File: config.mk
export PLATFORM = asap7
export DESIGN_NAME = mem_arbiter
export DESIGN_NICKNAME = d
export VERILOG_FILES = /design/src/rtl/mem_arbiter.sv
export SDC_FILE = /design/constraint.sdc
export NUM_CORES = 1
export LEC_CHECK = 0
export BUFFER_PORTS_ARGS = -buffer_cell BUFx3_ASAP7_75t_R
export CAP_MARGIN = 0
export CORE_AREA = 1.2 1.2 10.7 17.9
export CORNER = BC
export CTS_CLUSTER_SIZE = 24
export DETAILED_ROUTE_END_ITERATION = 10
export DIE_AREA = 0 0 11.9 19.1
export PLACE_DENSITY = 0.8
export SYNTH_ARGS = -nofsm -noshare
export SYNTH_HDL_FRONTEND = slang
export SYNTH_SLANG_ARGS = --single-unit
File: constraint.sdc
# times in ps, capacitances in fF
create_clock -name clk -period 200 [get_ports clk]
set_input_delay 40 -clock clk [delete_from_list [all_inputs] [get_ports clk]]
set_output_delay 40 -clock clk [all_outputs]
set_load 2 [all_outputs]
File: src/rtl/mem_arbiter.sv
// mem_arbiter: shares unified_mem between icache fill and dcache writeback/fill.
// Optional watchdog enabled with `define MEM_ARB_TIMEOUT_EN.
module mem_arbiter #(
    parameter int ADDR_W      = 14,
    parameter int DATA_W      = 64,
    parameter int TIMEOUT_CYC = 255
) (
    input  logic              clk,
    input  logic              rst_n,
    input  logic              i_req,
    input  logic [ADDR_W-1:0] i_addr,
    input  logic              d_rd_req,
    input  logic              d_wr_req,
    input  logic [ADDR_W-1:0] d_rd_addr,
    input  logic [ADDR_W-1:0] d_wr_addr,
    input  logic [DATA_W-1:0] d_wdata,
    output logic              i_rdy,
    output logic              d_rdy,
    output logic              d_wb_done,
    output logic [DATA_W-1:0] rd_data,
    output logic [ADDR_W-1:0] mem_addr,
    output logic              mem_re,
    output logic              mem_we,
    output logic [DATA_W-1:0] mem_wdata,
    input  logic [DATA_W-1:0] mem_rdata,
    input  logic              mem_rdy,
    output logic              err
);

    typedef enum logic [1:0] {
        IDLE = 2'd0,
        I_RD = 2'd1,
        D_WR = 2'd2,
        D_RD = 2'd3
    } state_t;

    state_t            state;
    state_t            next_state;
    logic              last_gnt_i;
    logic [ADDR_W-1:0] addr_q;
    logic [ADDR_W-1:0] fill_addr_q;
    logic [DATA_W-1:0] wdata_q;
    logic              fill_pend_q;
    logic              d_req;
    logic              pick_d;
    logic              pick_i;
    logic              done;
    logic              tmo;

    // Round-robin pick: on a tie the side not served last wins.
    assign d_req  = d_rd_req | d_wr_req;
    assign pick_d = d_req && (!i_req || last_gnt_i);
    assign pick_i = i_req && !pick_d;
    assign done   = mem_rdy | tmo;

`ifdef MEM_ARB_TIMEOUT_EN
    localparam int CNT_W = ($clog2(TIMEOUT_CYC + 1) > 8) ?
                           $clog2(TIMEOUT_CYC + 1) : 8;

    logic [CNT_W-1:0] wd_cnt;
    logic             err_q;

    // Watchdog: counts busy cycles without mem_rdy, sticky error on expiry.
    always_ff @(posedge clk) begin
        if (!rst_n) begin
            wd_cnt <= '0;
            err_q  <= 1'b0;
        end else begin
            if (state == IDLE || done)
                wd_cnt <= '0;
            else
                wd_cnt <= wd_cnt + 1'b1;
            if (tmo)
                err_q <= 1'b1;
        end
    end

    assign tmo = (state != IDLE) && !mem_rdy &&
                 (wd_cnt == CNT_W'(TIMEOUT_CYC - 1));
    assign err = err_q;
`else
    logic unused_cfg;
    assign unused_cfg = (TIMEOUT_CYC != 0);
    assign tmo        = 1'b0;
    assign err        = 1'b0;
`endif

    // State register.
    always_ff @(posedge clk) begin
        if (!rst_n)
            state <= IDLE;
        else
            state <= next_state;
    end

    // Next-state: grant from IDLE, writeback chains into a pending fill.
    always_comb begin
        next_state = state;
        unique case (state)
            IDLE: begin
                if (pick_d)
                    next_state = d_wr_req ? D_WR : D_RD;
                else if (pick_i)
                    next_state = I_RD;
            end
            I_RD, D_RD: begin
                if (done)
                    next_state = IDLE;
            end
            D_WR: begin
                if (done)
                    next_state = (fill_pend_q && !tmo) ? D_RD : IDLE;
            end
            default: next_state = IDLE;
        endcase
    end

    // Grant latch: freeze the winner's address/data for the whole transaction.
    always_ff @(posedge clk) begin
        if (!rst_n) begin
            last_gnt_i  <= 1'b1;
            addr_q      <= '0;
            fill_addr_q <= '0;
            wdata_q     <= '0;
            fill_pend_q <= 1'b0;
        end else if (state == IDLE) begin
            if (pick_d) begin
                last_gnt_i <= 1'b0;
                if (d_wr_req) begin
                    addr_q      <= d_wr_addr;
                    wdata_q     <= d_wdata;
                    fill_addr_q <= d_rd_addr;
                    fill_pend_q <= d_rd_req;
                end else begin
                    addr_q      <= d_rd_addr;
                    fill_pend_q <= 1'b0;
                end
            end else if (pick_i) begin
                last_gnt_i <= 1'b1;
                addr_q     <= i_addr;
            end
        end else if (state == D_WR && mem_rdy && fill_pend_q) begin
            addr_q <= fill_addr_q;
        end
    end

    // Outputs: strobes from registered state, pulses in the completion cycle.
    always_comb begin
        mem_re    = (state == I_RD) || (state == D_RD);
        mem_we    = (state == D_WR);
        mem_addr  = addr_q;
        mem_wdata = wdata_q;
        i_rdy     = rst_n && (state == I_RD) && done;
        d_rdy     = rst_n && (state == D_RD) && done;
        d_wb_done = rst_n && (state == D_WR) && done;
        rd_data   = tmo ? '0 : mem_rdata;
    end

endmodule

[Word level (Yosys, flattened, before mapping)]
Cells that the tools add are included.
Operators by class
  equal/unequal tests: 6
  multiplexer cells: 15
  bitwise gates (word level): 1
  reductions and logical operators: 23
Operator list (count)
  2-to-1 mux 14 bit: 5
  logical AND 1 bit: 10
  2-to-1 mux 2 bit: 5
  one-hot mux 2 bit (3 select lines): 1
  AND reduction 2 bit: 3
  AND reduction 3 bit: 2
  == test 2 bit, second input constant: 2
  2-to-1 mux 1 bit: 4
  nonzero test 2 bit: 2
  != test 3 bit, second input constant: 1
  == test 2 x 1 -> 1 bit, second input constant: 1
  logical NOT 1 bit: 2
  logical NOT 2 bit: 1
  logical OR 1 bit: 2
  != test 2 x 1 -> 1 bit, second input constant: 1
  != test 2 bit, second input constant: 1
  OR reduction 2 bit: 1
  OR 1 bit: 1
Word-level totals
  flip-flop bits (word level): 96
  input port bits: 176
  output and inout port bits: 148
  word-level logic and storage cells: 51

[Longest topological paths before layout]
Gate-level depths: netlist of run 1.
  depth after elaboration: 8
  gate-level depth with buffers: 7
  mapped depth without buffers: 4

[Least setup slack after synthesis of run 1]
OpenSTA, ideal clock, no wires.
  path type: reg2reg
  from: reg state[1]
  to: reg addr_q[0] (netlist: mem_addr[0])
  library setup time: 10.1 ps
  arrival: 166.2 ps
  slack: 23.7 ps
  stages on the path, launching flop included: 7
  path buffers: 2
  period minus slack after synthesis: 176.3 ps
  path through: DFFHQNx1 INVx1 AND4x1 BUFx3 BUFx2 OAI22x1 OA211x2
On the way
  longest elaborated chain between the ends: 5
RTL lines
  start: declaration: RTL line 37  | state_t state;
  start signal: assignment: RTL line 93  | state <= next_state;
  == test 2 bit: RTL line 142  | end else if (state == D_WR && mem_rdy && fill_pend_q) begin
  logical AND 1 bit (2 in a row): RTL line 142
  nonzero test 2 bit (no line)
  AND reduction 2 bit (no line)
  end signal: assignment: RTL line 135  | addr_q <= d_rd_addr;
  end signal: assignment: RTL line 140  | addr_q <= i_addr;
  end signal: assignment: RTL line 143  | addr_q <= fill_addr_q;
  end: declaration: RTL line 40  | logic [ADDR_W-1:0] addr_q;
Several ways; a longest one is shown, not always the timed one.
A chain may end at the register's enable or synchronous reset.

[Worst setup path after layout of run 1]
  from: reg state[1]
  to: reg wdata_q[31] (netlist: mem_wdata[31])
On the way
  longest elaborated chain between the ends: 2
RTL lines
  logical NOT 2 bit: RTL line 126  | end else if (state == IDLE) begin
  AND reduction 3 bit (no line)
  end signal: assignment: RTL line 131  | wdata_q <= d_wdata;
  end: declaration: RTL line 42  | logic [DATA_W-1:0] wdata_q;
No other way between the ends.

==> impl_metrics.toml, run 1 <==
[run_status]
status = "complete, but fails checks"
violations = "setup timing"

[clocking]
clockRootBuffer = "BUFx4"
cts-buffers-inserted = 9
cts.sinks = 96
clock_path_buffers = 2
clk_latency_ps = 48
clk_pin_slew_ps = 24
cts_htree_levels = 3
cts_tree = "done"

[logic_synthesis]
yosysSeqAreaShare_pct = 40.60
yosysTopAreaCell = "DFFHQNx1"
synth_comb_area_leader = "compound AO/OA/AOI/OAI gates"
synth_commonest_cells = "107 x OA211x2, 96 x DFFHQNx1, 95 x BUFx2"
synth_ff_type = "DFFHQNx1"
ys_seq_elements = 96
netlist_instances = 570
synth_area_leaders = "DFFHQNx1 41%, OA211x2 18%, NAND2x1 10%"
synth_compound_area_share_pct = 25.67
synthArstFlopShare_pct = 0
post_synth_num_cell_types = 22
synth_area_um2 = 68.95
avgSynthCellArea_um2 = 0.1210
synth_warnings = 1
synth-adder-area-share_pct = 0
yosys.area.top_type_share_pct = 40.60
synth-xor-area-share_pct = 0
synth-simple-area-share_pct = 15.80
yosysMostFrequentCell = "OA211x2"
syn_nets = 746

[layout]
drive_gt1_share_pct = 52.46
postLayoutCoreUtil_pct = 54.93
instances_no_fill = 812
final_nets = 862
area_growth_pct = 24.00
num_antenna_cells = 0
finalInstanceArea_um2 = 85.50

[worst_setup_path]
cp.arrival_ps = 259
crit_fanout = 77
cp-end-kind = "register"
crit_required_ps = 240
cp-start-kind = "register"
critPathKind = "register to register"

[power_and_ir_drop]
ir_drop_v = 0.01373
p_leak_nw = 53.83
power_density_mw_per_mm2 = 42270
switching_power_mw = 1.236
seqPwrFrac_pct = 37.4
total_power_mw = 3.614
p_comb_share_pct = 50.2
p_int_mw = 2.378
p_clk_share_pct = 12.5
swShare_pct = 34.21

[floorplan]
start_util_pct = 44.30
io_pins = 324
die_area_um2 = 227.3
die_w_um = 11.90
die_y_um = 19.10
rows = 61
fp.coreArea_um2 = 155.6

[timing]
rsz0062_at_grt = "false"
fin_tns_setup_ps = -356.4
worst_pin_slew_ps = 141.8
hold_slack_ps = 6.339
fin_worst_skew_ps = 3.068
period_minus_slack_ps = 219.6
hold_viol = 0
setup_slack_ps = -19.58
fmax_mhz = 4554
slew_viol_final = 0
fin_crit_sh_pct = 109.8
maxSlewHeadroom_pct = 55.68
finalSetupViolCount = 23

[route]
drt_pass1_iterations = 3
drc_errors = 0
wl_per_cell_um = 1.953
vias = 5239
routed_wl_um = 1586
avgViaCountPerCell = 6.452
drt_iter0_markers = 141
ant_nets = 0

[global_routing]
grt_max_degree = 78
grt_pass1_wl_um = 2451
grt_usage_pct = 8.331
grt-ovfl-total = 0
first_global_vias = 5166

[place]
dp_slack_ps = 2.324
globalplace.congestion = 0.5482
portBuffers = 194
dp.cells = 794
dpl_cell_area_um2 = 83.35
dp_hpwl_um = 1243

[worst_hold_path]
hp-class = "input port to register"

[run]
drv_cap = 0
## area by class of cell
type | count | area [um2]
Tap cell | 122 | 3.558
Clock buffer | 14 | 1.735
Sequential cell | 96 | 27.99
Multi-Input combinational cell | 278 | 28.78
Inverter | 86 | 3.776
Fill cell | 803 | 70.14
Tie cell | 1 | 0.04374
Clock inverter | 1 | 0.07290
Timing Repair Buffer | 214 | 19.54
## cell families after synthesis
family | after synthesis
flops | 96
buf+inv | 195
simple gates | 123
other cells | 1
compound gates | 155
## critical path: stages (launching register included)
cell      delay (ps)
DFFHQNx1          44
BUFx3             18
AND2x2            21
NAND3x2           12
BUFx24            24
NAND2x1           23
OA211x2           23
## cell usage in the layout, fill, tap and decap left out, types with 2 or more instances in the layout
| cell type | synthesis | final |
|---|---|---|
| AO21x1 | 28 | 28 |
| BUFx4 | 0 | 9 |
| BUFx4f | 6 | 3 |
| AND3x1 | 3 | 3 |
| INVx1 | 86 | 85 |
| BUFx12 | 0 | 2 |
| OA21x2 | 2 | 2 |
| AND2x2 | 19 | 19 |
| DFFHQNx1 | 96 | 96 |
| OR3x1 | 14 | 14 |
| BUFx3 | 4 | 205 |
| NAND2x1 | 80 | 79 |
| OA211x2 | 107 | 107 |
| BUFx6f | 4 | 8 |
| OAI22x1 | 15 | 15 |
| AND4x1 | 4 | 4 |
## power by group through the flow
stage / Combinational (mW) / Sequential, mW / Clock (mW)
final: 1.81 / 1.35 / 0.451
after global routing: 1.89 / 1.36 / 0.476
after CTS: 1.80 / 1.35 / 0.456
after detailed placement: 1.78 / 1.39 / 0
after global placement: 1.76 / 1.38 / 0
after floorplan: 1.34 / 1.37 / 0
## metal layers
| layer | GRT usage [%] | vias up | routed length, um |
|---|---|---|---|
| M1 | - | 2052 | - |
| M2 | 16.53 | 2586 | 536 |
| M3 | 16.28 | 389 | 745 |
| M4 | 2.962 | 186 | 169 |
| M5 | 5.024 | 24 | 132 |
| M6 | 0.2549 | 2 | 2 |
| M7 | 0 | - | 0 |
## sequential cells by signal, summed over array words and instances, names as in the netlist
name / count
fill_addr_q: 14
fill_pend_q: 1
last_gnt_i: 1
mem_addr: 14
mem_wdata: 64
state: 2
## path summary, 6_finish.rpt
kind,slack [ps],depth (start not counted),end,startpoint
worst min-delay path,6,2,mem_wdata[61]$_SDFFE_PN0P_,d_wdata[61]
worst max register to register,-20,6,mem_wdata[31]$_SDFFE_PN0P_,state[1]$_SDFFE_PN0P_
worst min register to register,49,2,fill_pend_q$_SDFFE_PN0P_,fill_pend_q$_SDFFE_PN0P_
worst max-delay path,-20,6,mem_wdata[31]$_SDFFE_PN0P_,state[1]$_SDFFE_PN0P_
## what timing repair did
action                                 CTS  global route
setup buffers                            2             1
endpoints found under the hold margin    0             0
setup endpoints to repair                2            24
resized for setup                        1             1
hold buffers                             0             0
(Power assumes the default switching activity.)
==> inputs of run 2 (changes only) <==
==> constraint.sdc (replaced) <==
# times in ps, capacitances in fF
create_clock -name clk -period 260 [get_ports clk]
set_input_delay 52 -clock clk [delete_from_list [all_inputs] [get_ports clk]]
set_output_delay 52 -clock clk [all_outputs]
set_load 2 [all_outputs]
==> run 2 against run 1 <==
  * The flow now finishes without violations
  * Critical path depth fell by 2
  * Clock skew rose by 2.3 ps
  * Total power down 25%
  * Clock power shrank 23%
  * Cell count is 1.2% lower
  * Critical endpoint is now d_wb_done
  * Largest cell class unchanged
==> impl_metrics.toml, run 2 (synthesis gave the netlist of run 1 again) <==
[power_and_ir_drop]
p_comb_share_pct = 49.1
power_density_mw_per_mm2 = 32440
swShare_pct = 34.62
seqPwrFrac_pct = 38.2
p_leak_nw = 51.97
ir_drop_v = 0.009186
switching_power_uw = 942.2
p_clk_share_pct = 12.7
p_int_mw = 1.780

[worst_setup_path]
cp_slowest_cell = "DFFHQNx1"
rr_worst_depth = 4
crit_fanout = 5
crit_buf_inv = 2
cp-end-kind = "output port"
cp-start-kind = "register"
slowest_delay_ps = 49
path_cells = "INVx1, AND2x2, AND3x1, BUFx3"
cp_top_family = "flip-flops"
r2r_start = "state[1]$_SDFFE_PN0P_"
cp.arrival_ps = 172
crit_required_ps = 208
r2r-end = "mem_addr[9]$_SDFFE_PN0P_"
r2r_slack_ps = 64
critPathKind = "register to output port"

[worst_hold_path]
min_to = "mem_wdata[62]$_SDFFE_PN0P_"
hold_start = "d_wdata[62]"
holdPathStages = 2
hp-class = "input port to register"

[layout]
largest_reg_flops = 64
final_nets = 852
finalInstanceArea_um2 = 83.91
num_antenna_cells = 0
final_common_cell = "BUFx3"
drive_gt1_share_pct = 51.47
num-fill-cells = 825
instances_no_fill = 802
area_growth_pct = 21.70
layout_common_cells = "201 x BUFx3, 107 x OA211x2, 96 x DFFHQNx1"
postLayoutCoreUtil_pct = 53.91

[clocking]
cts-buffers-inserted = 9
clock_path_buffers = 2
cts_resized = 0
cts-hold-fix-buffers = 0
clk_pin_slew_ps = 24
clk_latency_ps = 51
cts_tree = "done"
cts_htree_levels = 3
clockRootBuffer = "BUFx4"
cts.sinks = 96
postCtsSetupBuffers = 0

[route]
drt_pass1_iterations = 4
drt-m2-wl_um = 550
wl_per_cell_um = 2.029
drc_errors = 0
routed_wl_um = 1627
avgViaCountPerCell = 6.572
ant_nets = 0
wl_m3_um = 759
dr_wl_m4_um = 162
drt_iter0_markers = 120
vias = 5271

[place]
dp_hpwl_um = 1244
portBuffers = 194
dpl_cell_area_um2 = 82.10
dp_slack_ps = 31.32
dp.cells = 787
globalplace.congestion = 0.5544

[timing]
fin_tns_setup_ps = 0
finalSetupViolCount = 0
fmax_mhz = 4459
rsz0062_at_grt = "false"
worst_pin_slew_ps = 106.9
maxSlewHeadroom_pct = 66.61
fin_worst_skew_ps = 5.378
slew_viol_final = 0
setup_slack_ps = 35.71
hold_viol = 0
period_minus_slack_ps = 224.3
fin_crit_sh_pct = 86.26

[global_routing]
grt_usage_pct = 8.455
grt-ovfl-total = 0
grt_max_degree = 52
first_global_vias = 5127
grt_pass1_wl_um = 2486

[floorplan]
die_area_um2 = 227.3
fp.coreArea_um2 = 155.6
die_w_um = 11.90
start_util_pct = 44.30
die_y_um = 19.10
io_pins = 324
rows = 61

[run_status]
status = "completed"

[run]
drv_cap = 0
run 2: cell count changes in the layout (fill, tap and decap cells not counted):
cell     before  now
BUFx6f        8    3
BUFx3       205  201
BUFx24        1    0
INVx1        85   86
INVx2         1    0
NAND2x1      79   80
NAND2x2       1    0
run 2: worst max path at each step:
stage,from,to,slack (ps),depth (start not counted)
6_report,state[1]$_SDFFE_PN0P_,d_wb_done,36,4
5_1_grt,state[1]$_SDFFE_PN0P_,d_wb_done,27,4
4_1_cts,state[1]$_SDFFE_PN0P_,d_wb_done,33,4
3_5_place_dp,d_wr_req,mem_addr[9]$_SDFFE_PN0P_,31,6
3_3_place_gp,d_wr_req,mem_addr[3]$_SDFFE_PN0P_,34,6
2_1_floorplan,rst_n,d_rdy,65,4
run 2: area by class of cell:
| type | count | area [um2] | area share, % |
|---|---|---|---|
| Tap cell | 122 | 3.558 | 4.240 |
| Timing Repair Buffer | 204 | 18.02 | 21.48 |
| Tie cell | 1 | 0.04374 | 0.05213 |
| Sequential cell | 96 | 27.99 | 33.36 |
| Multi-Input combinational cell | 278 | 28.72 | 34.23 |
| Clock buffer | 14 | 1.735 | 2.068 |
| Clock inverter | 1 | 0.07290 | 0.08688 |
| Inverter | 86 | 3.762 | 4.483 |
run 2: routing by layer:
layer / global-route usage [%] / share of wire, % / up-vias
M1: - / - / 2033
M2: 16.50 / 34 / 2667
M3: 16.60 / 47 / 355
M4: 2.818 / 10 / 194
M5: 5.466 / 9.4 / 22
M6: 0.2549 / 0.12 / 0
M7: 0 / 0 / -
run 2: metrics by stage:
step	hold WS [ps]	power, mW
2_1_floorplan	46.59	2.079
5_1_grt	14.80	2.816
4_1_cts	17.53	2.731
6_report	18.15	2.722
3_5_place_dp	48.03	2.398
3_3_place_gp	48.19	2.375
run 2: worst reg2reg max path, stage by stage, from the launching register on:
cell	delay, ps
DFFHQNx1	49
AND2x2	27
BUFx3	32
OA211x2	63
OA211x2	23
run 2: power by group through the flow:
stage	registers (mW)	clock network (mW)	logic, mW
floorplan	1.05	0	1.03
detailed placement	1.06	0	1.33
global placement	1.06	0	1.31
finish	1.04	0.346	1.34
global route	1.05	0.366	1.40
CTS	1.04	0.351	1.34
